[config.mk]
export PLATFORM = asap7
export DESIGN_NAME = pipeline_hazard_ctrl
export DESIGN_NICKNAME = d
export VERILOG_FILES = /design/src/rtl/pipeline_hazard_ctrl.sv
export SDC_FILE = /design/constraint.sdc
export NUM_CORES = 1
export LEC_CHECK = 0
export ABC_CLOCK_PERIOD_IN_PS = 280
export BUFFER_PORTS_ARGS = -buffer_cell BUFx2_ASAP7_75t_R
export CORE_MARGIN = 1.2
export CORE_UTILIZATION = 50
export CORNER = BC
export DETAILED_ROUTE_END_ITERATION = 8
export GPL_ROUTABILITY_DRIVEN = 1
export GPL_TIMING_DRIVEN = 0
export PLACE_DENSITY = 0.77
export SKIP_CTS_REPAIR_TIMING = 1
export SYNTH_ARGS = -nofsm -noshare
export SYNTH_HDL_FRONTEND = slang
export SYNTH_SLANG_ARGS = --single-unit
[constraint.sdc]
# times in ps, capacitances in fF
create_clock -name i_clk -period 280 [get_ports i_clk]
set_input_delay 0 -clock i_clk [delete_from_list [all_inputs] [get_ports i_clk]]
set_output_delay 0 -clock i_clk [all_outputs]
set_load 5 [all_outputs]
[src/rtl/pipeline_hazard_ctrl.sv]
// Stall/flush sequencer for the 5-stage pipeline. It arbitrates between
// memory wait, load-use stalls and branch mispredict flushes. It also runs a
// memory-wait watchdog and saturating stall/flush/retire counters.
module pipeline_hazard_ctrl #(
  parameter int LU_STALL_CYCLES = 1,
  parameter int WAIT_TIMEOUT    = 256,
  parameter int CNT_W           = 32
) (
  input  logic             i_clk,
  input  logic             i_rst,
  input  logic [4:0]       i_ID_rs1_addr,
  input  logic [4:0]       i_ID_rs2_addr,
  input  logic             i_ID_rs1_use,
  input  logic             i_ID_rs2_use,
  input  logic [4:0]       i_EX_rd_addr,
  input  logic             i_EX_is_load,
  input  logic             i_EX_rdwren,
  input  logic             i_mispred_EX,
  input  logic             i_mem_wait,
  input  logic             i_insnvld_WB,
  input  logic             i_cnt_clr,
  output logic             o_pc_en,
  output logic             o_en_IF_ID,
  output logic             o_flush_IF_ID,
  output logic             o_en_ID_EX,
  output logic             o_flush_ID_EX,
  output logic             o_en_EX_M,
  output logic             o_flush_M_WB,
  output logic             o_mem_timeout,
  output logic [1:0]       o_state,
  output logic [CNT_W-1:0] o_stall_cnt,
  output logic [CNT_W-1:0] o_flush_cnt,
  output logic [CNT_W-1:0] o_retire_cnt
);

  localparam int WCNT_W = $clog2(WAIT_TIMEOUT + 1);
  localparam logic [WCNT_W-1:0] WAIT_MAX = WCNT_W'(WAIT_TIMEOUT);
  localparam logic [CNT_W-1:0]  CNT_ONE  = {{(CNT_W-1){1'b0}}, 1'b1};

  typedef enum logic [1:0] {
    S_RUN  = 2'd0,
    S_LU   = 2'd1,
    S_WAIT = 2'd2
  } state_t;

  state_t            state_q, state_d;
  logic [1:0]        lu_rem_q, lu_rem_d;
  logic              lu_pend_q, lu_pend_d;
  logic [WCNT_W-1:0] wcnt_q, wcnt_d;
  logic              tmo_q, tmo_d;
  logic [CNT_W-1:0]  stall_q, flush_q, retire_q;
  logic              hazard;
  logic              lu_active;
  logic              flush_fire;

  // Saturating increment: the counter holds at all-ones instead of wrapping.
  function automatic logic [CNT_W-1:0] sat_inc(input logic [CNT_W-1:0] v,
                                               input logic en);
    return (en && (v != '1)) ? v + CNT_ONE : v;
  endfunction

  assign hazard = i_EX_is_load & i_EX_rdwren & (i_EX_rd_addr != 5'd0) &
                  ((i_ID_rs1_use & (i_ID_rs1_addr == i_EX_rd_addr)) |
                   (i_ID_rs2_use & (i_ID_rs2_addr == i_EX_rd_addr)));

  // A load-use stall interrupted by memory wait resumes on the cycle the wait drops.
  assign lu_active = (state_q == S_LU) | ((state_q == S_WAIT) & lu_pend_q);

  // Priority arbitration of control outputs and next-state selection.
  always_comb begin
    o_pc_en       = 1'b1;
    o_en_IF_ID    = 1'b1;
    o_flush_IF_ID = 1'b0;
    o_en_ID_EX    = 1'b1;
    o_flush_ID_EX = 1'b0;
    o_en_EX_M     = 1'b1;
    o_flush_M_WB  = 1'b0;
    flush_fire    = 1'b0;
    state_d       = state_q;
    lu_rem_d      = lu_rem_q;
    lu_pend_d     = lu_pend_q;
    if (i_rst) begin
      o_pc_en       = 1'b0;
      o_en_IF_ID    = 1'b0;
      o_en_ID_EX    = 1'b0;
      o_en_EX_M     = 1'b0;
      o_flush_IF_ID = 1'b1;
      o_flush_ID_EX = 1'b1;
      o_flush_M_WB  = 1'b1;
    end else if (i_mem_wait) begin
      // Freeze everything up to M; the EX instruction re-presents later.
      o_pc_en      = 1'b0;
      o_en_IF_ID   = 1'b0;
      o_en_ID_EX   = 1'b0;
      o_en_EX_M    = 1'b0;
      o_flush_M_WB = 1'b1;
      state_d      = S_WAIT;
      if (state_q == S_LU) lu_pend_d = 1'b1;
    end else if (lu_active) begin
      o_pc_en       = 1'b0;
      o_en_IF_ID    = 1'b0;
      o_flush_ID_EX = 1'b1;
      lu_pend_d     = 1'b0;
      if (lu_rem_q > 2'd1) begin
        state_d  = S_LU;
        lu_rem_d = lu_rem_q - 2'd1;
      end else begin
        state_d  = S_RUN;
        lu_rem_d = 2'd0;
      end
    end else if (i_mispred_EX) begin
      o_flush_IF_ID = 1'b1;
      o_flush_ID_EX = 1'b1;
      flush_fire    = 1'b1;
      state_d       = S_RUN;
    end else if (hazard) begin
      o_pc_en       = 1'b0;
      o_en_IF_ID    = 1'b0;
      o_flush_ID_EX = 1'b1;
      if (LU_STALL_CYCLES == 2) begin
        state_d  = S_LU;
        lu_rem_d = 2'd1;
      end else begin
        state_d  = S_RUN;
      end
    end else begin
      state_d = S_RUN;
    end
  end

  // Watchdog: count consecutive wait cycles, saturating at the timeout.
  always_comb begin
    wcnt_d = '0;
    if (i_mem_wait) wcnt_d = (wcnt_q == WAIT_MAX) ? wcnt_q : wcnt_q + 1'b1;
    tmo_d = tmo_q | (wcnt_d == WAIT_MAX);
  end

  // State, watchdog and performance counter registers.
  always_ff @(posedge i_clk or posedge i_rst) begin
    if (i_rst) begin
      state_q   <= S_RUN;
      lu_rem_q  <= 2'd0;
      lu_pend_q <= 1'b0;
      wcnt_q    <= '0;
      tmo_q     <= 1'b0;
      stall_q   <= '0;
      flush_q   <= '0;
      retire_q  <= '0;
    end else begin
      state_q   <= state_d;
      lu_rem_q  <= lu_rem_d;
      lu_pend_q <= lu_pend_d;
      wcnt_q    <= wcnt_d;
      tmo_q     <= tmo_d;
      if (i_cnt_clr) begin
        stall_q  <= '0;
        flush_q  <= '0;
        retire_q <= '0;
      end else begin
        stall_q  <= sat_inc(stall_q, ~o_pc_en);
        flush_q  <= sat_inc(flush_q, flush_fire);
        retire_q <= sat_inc(retire_q, i_insnvld_WB);
      end
    end
  end

  assign o_state       = state_q;
  assign o_mem_timeout = tmo_q;
  assign o_stall_cnt   = stall_q;
  assign o_flush_cnt   = flush_q;
  assign o_retire_cnt  = retire_q;

endmodule

==> results of run 1 <==
registers in the layout (all words and copies together), names as in the netlist:
name / count
lu_pend_q: 1
o_retire_cnt: 32
o_stall_cnt: 32
wcnt_q: 9
o_mem_timeout: 1
o_state: 2
o_flush_cnt: 32
lu_rem_q: 2
path summary, 6_finish.rpt:
| path | to | slack, ps | depth (start not counted) |
|---|---|---|---|
| max in group asynchronous | o_retire_cnt[18] | 193 | 5 |
| hold / removal | wcnt_q[4] | 0.1 | 4 |
| setup reg to reg | o_stall_cnt[29] | 6 | 8 |
| hold reg to reg | o_stall_cnt[31] | 42 | 1 |
| setup / recovery | o_stall_cnt[29] | 6 | 8 |
| min in group i_clk | o_retire_cnt[31] | 6 | 6 |
area by class of cell:
cell class                 count  share of cell area [%]
sequential                   111                    36.8
multi-input combinational    397                    36.7
timing repair buffer         174                    11.7
inverter                     114                    4.39
tie                          111                    4.25
tap                           98                    2.50
buffer                        28                    2.09
clock buffer                  14                    1.30
clock inverter                 2                   0.153
through the flow:
| step | instance area [um^2] | hold WS, ps |
|---|---|---|
| 6_report | 114 | 0.141 |
| 3_3_place_gp | 108 | 28.4 |
| 2_1_floorplan | 96.2 | 18.0 |
| 3_5_place_dp | 109 | 27.8 |
| 4_1_cts | 110 | -28.2 |
| 5_1_grt | 114 | 3.55 |
power by group:
part	internal (W)	total, W	switching [W]
Clock	0.000128	0.000321	0.000193
Combinational	0.0000634	0.000159	0.0000954
Sequential	0.000349	0.000364	0.0000152
synth_stat cells (2+ instances only):
library cell	n	area [um^2]
NAND2x1	17	1.49
NOR2x1	18	1.57
BUFx3	4	0.350
OA211x2	17	1.98
XOR2x2	3	0.481
BUFx6f	2	0.292
AND2x2	24	2.10
OA21x2	14	1.43
AND3x1	50	4.37
OAI21x1	41	4.78
AOI21x1	16	1.87
DFFASRHQNx1	111	42.1
AOI221x1	2	0.408
OR2x2	18	1.57
OR3x2	4	0.408
OR5x1	15	1.75
NOR3x1	6	0.962
OR3x1	54	4.72
AND4x1	5	0.510
INVx1	114	4.99
BUFx2	23	1.68
XNOR2x1	2	0.350
XNOR2x2	31	4.97
OR4x1	35	3.57
AO21x1	19	1.66
per-layer routing:
metal | global-route usage [%] | vias to the layer above
M7 | 0 | -
M1 | - | 2670
M3 | 18.3 | 483
M4 | 3.05 | 73
M6 | 0 | 0
M2 | 22.1 | 3846
M5 | 2.98 | 0
critical path, cell delays in order, from the launching register on:
cell,delay (ps)
DFFASRHQNx1,50
OR5x1,45
OR3x2,32
OR3x2,31
OR3x1,28
OA21x2,26
BUFx6f,20
AO21x1,17
AOI21x1,9
kinds of logic (layout without fill, tap and decap cells):
group           after synthesis  count (layout)  share of synthesized area, %
flops                       111             111                          46.1
buf+inv                     143             332                          8.00
other cells                   1             111                        0.0479
xor+xnor                     36              36                          6.35
simple gates                248             248                          25.5
compound gates              113             113                          14.0
==> results.sh, run 1 <==
export IMPL_cts_root_buf="BUFx4"
export IMPL_final_hold_viol_count=0
export IMPL_final_util_pct=64.2
export IMPL_crit_path_end_kind="register"
export IMPL_cts_tree="done"
export IMPL_numCtsBuffers=9
export IMPL_worstHoldPathType="in2async"
export IMPL_synth_distinct_cells=32
export IMPL_slew_viol_final=0
export IMPL_area_growth_pct=25.1
export IMPL_htree_levels=3
export IMPL_relSlewSlack_pct=55.4
export IMPL_die_h_um=15.9
export IMPL_route_m3_wl_um=943
export IMPL_drt_iter0_markers=155
export IMPL_ant_nets=0
export IMPL_power_density_nw_per_um2=7390
export IMPL_first_pass_iters=4
export IMPL_dp_cells=990
export IMPL_max_freq_mhz=3650
export IMPL_wl_m2_um=707
export IMPL_ys_seq_area_share_pct=46.1
export IMPL_cts_num_sinks=111
export IMPL_start_kind="register"
export IMPL_fin_crit_ps=274
export IMPL_grt_pass1_vias=6277
export IMPL_synth_cell_area_um2=91.4
export IMPL_synth_area_per_cell_um2=0.140
export IMPL_ir_drop_mv=3.12
export IMPL_start_util_pct=51.4
export IMPL_power_leakage_nw=60.0
export IMPL_die_area_um2=253
export IMPL_layout_commonest_cell="BUFx2"
export IMPL_tns_ps=0
export IMPL_yosys_most_used_dff="DFFASRHQNx1"
export IMPL_path_max_fanout=9
export IMPL_grt_max_degree=59
export IMPL_gp_congestion=0.562
export IMPL_reg2reg_from="o_stall_cnt[4]"
export IMPL_finClkSkew_ps=4.52
export IMPL_io_buffers=129
export IMPL_overflow=0
export IMPL_top_layer="M5"
export IMPL_worstSetupPathType="reg2reg"
export IMPL_cp_data_arrival_time_ps=310
export IMPL_crit_start="o_stall_cnt[4]"
export IMPL_yosys_warnings=1
export IMPL_grt_usage_pct=9.44
export IMPL_grt_first_pass_wirelength_um=3090
export IMPL_route_vias_total=7072
export IMPL_crit_required_ps=316
export IMPL_fp_coreArea_um2=178
export IMPL_setup_ws_ps=5.72
export IMPL_drt_wl_total_um=1960
export IMPL_status="completed"
export IMPL_n_antenna_cell=0
export IMPL_wire_per_inst_um=1.87
export IMPL_setup_violations=0
export IMPL_min_period_over_period_pct=98.0
export IMPL_fin_cells=1049
export IMPL_clockBufferDepth=2
export IMPL_power_w=0.000844
export IMPL_regArea_um2=42.1
export IMPL_m4_length_um=239
export IMPL_die_w_um=15.9
export IMPL_clock_latency_ps=51
export IMPL_synth_async_reset_ratio_pct=100
export IMPL_ys_ff_latch=111
export IMPL_fillers=988
export IMPL_ios=131
export IMPL_max_cap_viol_count=0
export IMPL_drc=0
export IMPL_drive_above_1_share_pct=35.2
export IMPL_layout_common_cells="163 x BUFx2, 113 x INVx1, 111 x DFFASRHQNx1, 111 x TIEHIx1, 52 x OR3x1"
export IMPL_dp_hpwl_um=1460
export IMPL_clk_pin_slew_worst_paths_ps=24
export IMPL_rows=49
export IMPL_vias_per_cell=6.74
export IMPL_netlist_instances=652
export IMPL_final_nets=971
export IMPL_dp_slack_ps=-15.2
export IMPL_tightest_slew_ps=143
export IMPL_multiInputGateArea_um2=42.0
(Power assumes the default switching activity.)
==> run 2: changes to the inputs <==
--- a/config.mk
+++ b/config.mk
@@ -7,7 +7,6 @@
 export LEC_CHECK = 0
 export ABC_CLOCK_PERIOD_IN_PS = 280
 export BUFFER_PORTS_ARGS = -buffer_cell BUFx2_ASAP7_75t_R
-export CORE_MARGIN = 1.2
 export CORE_UTILIZATION = 50
 export CORNER = BC
 export DETAILED_ROUTE_END_ITERATION = 8
==> run 2 against run 1 <==
  * The flow now finishes with violations (setup timing)
  * Worst hold slack gained 4.7 ps
  * Sequential power is essentially flat
  * Cell count shrank 0.95%
  * Critical endpoint is now o_stall_cnt[30]
  * Highest routed layer unchanged
==> results.sh, run 2 (synthesis results as in run 1) <==
export IMPL_status="finished with violations"
export IMPL_violations="setup timing"
export IMPL_route_vias_total=6996
export IMPL_wire_per_inst_um=1.84
export IMPL_rows=49
export IMPL_first_pass_iters=4
export IMPL_grt_usage_pct=9.47
export IMPL_final_util_pct=63.8
export IMPL_clockBufferDepth=2
export IMPL_gp_congestion=0.567
export IMPL_max_cap_viol_count=0
export IMPL_m3_usage_pct=18.0
export IMPL_fillers=980
export IMPL_rsz0062_at_grt="yes"
export IMPL_layout_commonest_cell="BUFx2"
export IMPL_drt_iter0_markers=229
export IMPL_worstPathCellList="OR5x1 > OR3x2 > OR3x2 > BUFx6f > OR5x1 > OR5x1 > OA211x2"
export IMPL_final_hold_viol_count=0
export IMPL_grt_m2_usage_pct=23.1
export IMPL_die_w_um=15.5
export IMPL_grt_busiest_layer="M2"
export IMPL_p_int_w=0.000519
export IMPL_finClkSkew_ps=4.58
export IMPL_use_m4_pct=2.60
export IMPL_grt_first_pass_wirelength_um=3010
export IMPL_clkPwrFrac_pct=36.6
export IMPL_final_nets=962
export IMPL_drc=0
export IMPL_min_period_over_period_pct=102
export IMPL_fp_coreArea_um2=178
export IMPL_cp_data_arrival_time_ps=330
export IMPL_tightest_slew_ps=134
export IMPL_worstHoldPathType="in2reg"
export IMPL_n_antenna_cell=0
export IMPL_io_buffers=129
export IMPL_grt_max_degree=60
export IMPL_crit_required_ps=326
export IMPL_worstSetupPathType="reg2reg"
export IMPL_cts_tree="done"
export IMPL_ant_nets=0
export IMPL_r2r_slack_ps=-5
export IMPL_drt_wl_total_um=1920
export IMPL_fin_crit_ps=285
export IMPL_ir_drop_mv=3.39
export IMPL_ios=131
export IMPL_htree_levels=3
export IMPL_worst_path_max_delay_cell="DFFASRHQNx1"
export IMPL_cts_num_sinks=111
export IMPL_setup_violations=1
export IMPL_area_growth_pct=24.3
export IMPL_crit_path_end_kind="register"
export IMPL_p_sw_w=0.000302
export IMPL_dp_slack_ps=-15.8
export IMPL_setup_ws_ps=-4.66
export IMPL_layout_common_cells="163 x BUFx2, 112 x INVx1, 111 x DFFASRHQNx1, 111 x TIEHIx1, 52 x OR3x1"
export IMPL_start_kind="register"
export IMPL_die_h_um=15.5
export IMPL_path_max_fanout=6
export IMPL_grt_pass1_vias=6121
export IMPL_power_density_nw_per_um2=7230
export IMPL_slowest_delay_ps=54
export IMPL_drive_above_1_share_pct=34.8
export IMPL_clk_pin_slew_worst_paths_ps=22
export IMPL_max_freq_mhz=3510
export IMPL_clock_latency_ps=51
export IMPL_cp_common_cell="OR5x1"
export IMPL_seqPwrFrac_pct=44.4
export IMPL_start_util_pct=51.4
export IMPL_cts_root_buf="BUFx4"
export IMPL_power_leakage_nw=58.8
export IMPL_combPwrFrac_pct=18.9
export IMPL_overflow=0
export IMPL_relSlewSlack_pct=58.2
export IMPL_die_area_um2=241
export IMPL_swShare_pct=36.8
export IMPL_numCtsBuffers=9
export IMPL_dp_hpwl_um=1410
export IMPL_slew_viol_final=0
export IMPL_vias_per_cell=6.73
[run 2: layer usage]
| layer | routed length (um) | vias up |
|---|---|---|
| M7 | 0 | - |
| M6 | 0 | 0 |
| M5 | 60 | 0 |
| M4 | 200 | 71 |
| M3 | 925 | 419 |
| M2 | 728 | 3854 |
| M1 | - | 2652 |
[run 2: worst max-delay path: cells and delay by family, from the launching register on]
family,cells,cell delay [ps]
AOI/OAI and AO/OA,1,26
DFF,1,54
and+or+nand+nor,5,183
buffers and inverters,1,15
[run 2: area by class of cell]
cell class	count	area [um^2]	share of cell area (%)
inverter	114	5.03	4.43
clock buffer	12	1.24	1.09
tie	111	4.86	4.28
sequential	111	42.1	37.1
timing repair buffer	165	12.7	11.2
clock inverter	3	0.233	0.205
multi-input combinational	397	42.1	37.1
tap	98	2.86	2.52
buffer	28	2.42	2.13
[run 2: path summary, 6_finish.rpt]
| path | from | end | cells after the start |
|---|---|---|---|
| setup / recovery | o_stall_cnt[1] | o_stall_cnt[30] | 7 |
| hold / removal | i_insnvld_WB | o_retire_cnt[31] | 6 |
| setup reg to reg | o_stall_cnt[1] | o_stall_cnt[30] | 7 |
| hold reg to reg | o_stall_cnt[31] | o_stall_cnt[31] | 1 |
| max in group asynchronous | i_rst | o_retire_cnt[24] | 6 |
| min in group asynchronous | i_rst | wcnt_q[0] | 5 |
[run 2: through the flow]
| stage | TNS [ps] | total power (W) | instances | hold slack (ps) | instance area (um^2) |
|---|---|---|---|---|---|
| 2_1_floorplan | 0 | 0.000491 | 762 | 18.0 | 96.2 |
| 3_3_place_gp | -125 | 0.000521 | 989 | 27.9 | 108 |
| 3_5_place_dp | -155 | 0.000524 | 990 | 28.5 | 109 |
| 4_1_cts | -233 | 0.000817 | 1005 | -27.1 | 110 |
| 5_1_grt | -9.01 | 0.000851 | 1039 | 4.29 | 114 |
| 6_report | -4.66 | 0.000821 | 1039 | 4.82 | 114 |
[run 2: power groups by stage]
stage	Sequential, W	Combinational (W)	Clock, W
after floorplan	0.000375	0.000116	0
after global placement	0.000376	0.000145	0
after detailed placement	0.000376	0.000148	0
after CTS	0.000365	0.000148	0.000305
after global routing	0.000366	0.000163	0.000321
final	0.000365	0.000155	0.000301
==> run 3: changes to the inputs <==
--- a/config.mk
+++ b/config.mk
@@ -11,7 +11,6 @@
 export CORNER = BC
 export DETAILED_ROUTE_END_ITERATION = 8
 export GPL_ROUTABILITY_DRIVEN = 1
-export GPL_TIMING_DRIVEN = 0
 export PLACE_DENSITY = 0.77
 export SKIP_CTS_REPAIR_TIMING = 1
 export SYNTH_ARGS = -nofsm -noshare
==> run 3 against run 2 <==
  * The flow now finishes without violations
  * Die area stayed put
  * Utilization decreased by 0.49 points
  * Via count fell by 2.3%
  * Sequential share of layout area is 0.29 points higher
  * Fmax is 5.7% higher
  * Critical path type unchanged
  * Largest cell class is now sequential cells
  * Highest routed layer unchanged
==> results.sh, run 3 (synthesis results as in run 1) <==
export IMPL_tightest_slew_ps=170
export IMPL_layout_common_cells="142 x BUFx2, 112 x INVx1, 111 x DFFASRHQNx1, 111 x TIEHIx1, 54 x OR3x1"
export IMPL_min_from="i_cnt_clr"
export IMPL_fp_coreArea_um2=178
export IMPL_slew_viol_final=0
export IMPL_min_to="o_stall_cnt[15]"
export IMPL_grt_usage_pct=9.07
export IMPL_relSlewSlack_pct=46.7
export IMPL_worstHoldPathType="in2reg"
export IMPL_path_max_fanout=7
export IMPL_max_cap_viol_count=0
export IMPL_vias_per_cell=6.65
export IMPL_path_delay_family="simple AND/OR/NAND/NOR gates"
export IMPL_min_period_over_period_pct=96.2
export IMPL_max_freq_mhz=3710
export IMPL_grt_first_pass_wirelength_um=2910
export IMPL_crit_required_ps=318
export IMPL_holdWs_ps=0.735
export IMPL_first_pass_iters=4
export IMPL_wire_per_inst_um=1.74
export IMPL_status="completed"
export IMPL_tns_ps=0
export IMPL_cp_common_cell="OR4x1"
export IMPL_cts_tree="done"
export IMPL_rows=49
export IMPL_setup_violations=0
export IMPL_holdPathStages=4
export IMPL_cp_buffers_inverters=0
export IMPL_final_nets=951
export IMPL_power_leakage_nw=58.2
export IMPL_htree_levels=3
export IMPL_dp_hpwl_um=1360
export IMPL_drive_above_1_share_pct=33.6
export IMPL_fin_crit_ps=269
export IMPL_ant_nets=0
export IMPL_route_m3_wl_um=872
export IMPL_cts_root_buf="BUFx4"
export IMPL_io_buffers=130
export IMPL_top_layer="M5"
export IMPL_drt_iter0_markers=142
export IMPL_clock_latency_ps=52
export IMPL_clk_pin_slew_worst_paths_ps=25
export IMPL_finClkSkew_ps=5.00
export IMPL_n_antenna_cell=0
export IMPL_power_density_nw_per_um2=7680
export IMPL_drt_wl_total_um=1790
export IMPL_r2r_end="o_flush_cnt[30]"
export IMPL_reg2regPathDepth=7
export IMPL_overflow=0
export IMPL_drc=0
export IMPL_layout_commonest_cell="BUFx2"
export IMPL_ios=131
export IMPL_die_h_um=15.5
export IMPL_grt_pass1_vias=6196
export IMPL_final_hold_viol_count=0
export IMPL_worstSetupPathType="reg2reg"
export IMPL_multiInputGateArea_um2=41.9
export IMPL_clockBufferDepth=2
export IMPL_cts_num_sinks=111
export IMPL_regArea_um2=42.1
export IMPL_grt_max_degree=63
export IMPL_power_w=0.000866
export IMPL_worstPathCellList="OR4x1 > OR4x1 > OR3x2 > OR5x1 > OR4x1 > XNOR2x1 > AND2x4"
export IMPL_cp_data_arrival_time_ps=307
export IMPL_die_w_um=15.5
export IMPL_die_area_um2=241
export IMPL_worst_path_max_delay_cell="DFFASRHQNx1"
export IMPL_start_kind="register"
export IMPL_start_util_pct=51.4
export IMPL_area_growth_pct=23.3
export IMPL_fillers=986
export IMPL_wl_m2_um=674
export IMPL_rsz0062_at_grt="no"
export IMPL_route_vias_total=6838
export IMPL_gp_congestion=0.566
export IMPL_ir_drop_mv=3.57
export IMPL_r2r_slack_ps=11
export IMPL_numCtsBuffers=9
export IMPL_m4_length_um=184
export IMPL_slowest_delay_ps=49
export IMPL_crit_path_end_kind="register"
export IMPL_reg2reg_from="o_flush_cnt[0]"
==> run 3: how the worst max path moves through the flow <==
stage	start	endpoint	slack (ps)	cells after the start
3_3_place_gp	o_flush_cnt[0]	o_flush_cnt[30]	20	7
3_5_place_dp	o_flush_cnt[0]	o_flush_cnt[30]	16	7
4_1_cts	o_flush_cnt[0]	o_flush_cnt[30]	11	7
2_1_floorplan	o_flush_cnt[2]	o_flush_cnt[30]	0.05	8
5_1_grt	o_flush_cnt[1]	o_flush_cnt[30]	6	7
6_report	o_flush_cnt[0]	o_flush_cnt[30]	11	7
==> run 3: through the flow <==
step	worst slack (ps)	instances	instance area [um^2]	utilization, %
6_report	10.7	1029	113	63.3
5_1_grt	6.25	1029	113	63.3
4_1_cts	11.5	1017	112	62.8
3_5_place_dp	16.3	1001	110	61.8
3_3_place_gp	19.7	1001	110	61.8
2_1_floorplan	0.0452	762	96.2	-
==> run 3: layer usage <==
metal / up-vias / global-route usage (%)
M1: 2632 / -
M2: 3718 / 21.4
M3: 420 / 17.8
M4: 68 / 2.58
M5: 0 / 2.78
M6: 0 / 0
M7: - / 0
==> run 3: area by class of cell <==
cell class	count	share of cell area, %
clock buffer	12	1.33
timing repair buffer	182	12.4
tap	98	2.54
sequential	111	37.3
tie	111	4.31
multi-input combinational	397	37.2
clock inverter	4	0.362
inverter	114	4.45
==> run 3: worst register-to-register path: cells and delay by family, from the launching register on <==
kind | cells | stage delay (ps)
simple gates | 6 | 197
xor+xnor | 1 | 12
flops | 1 | 49
==> run 3: where the power goes <==
| group | internal [W] | leakage, nW | switching (W) |
|---|---|---|---|
| logic | 0.0000567 | 45.5 | 0.0000915 |
| registers | 0.000349 | 11.2 | 0.0000139 |
| clock network | 0.000146 | 1.54 | 0.000208 |
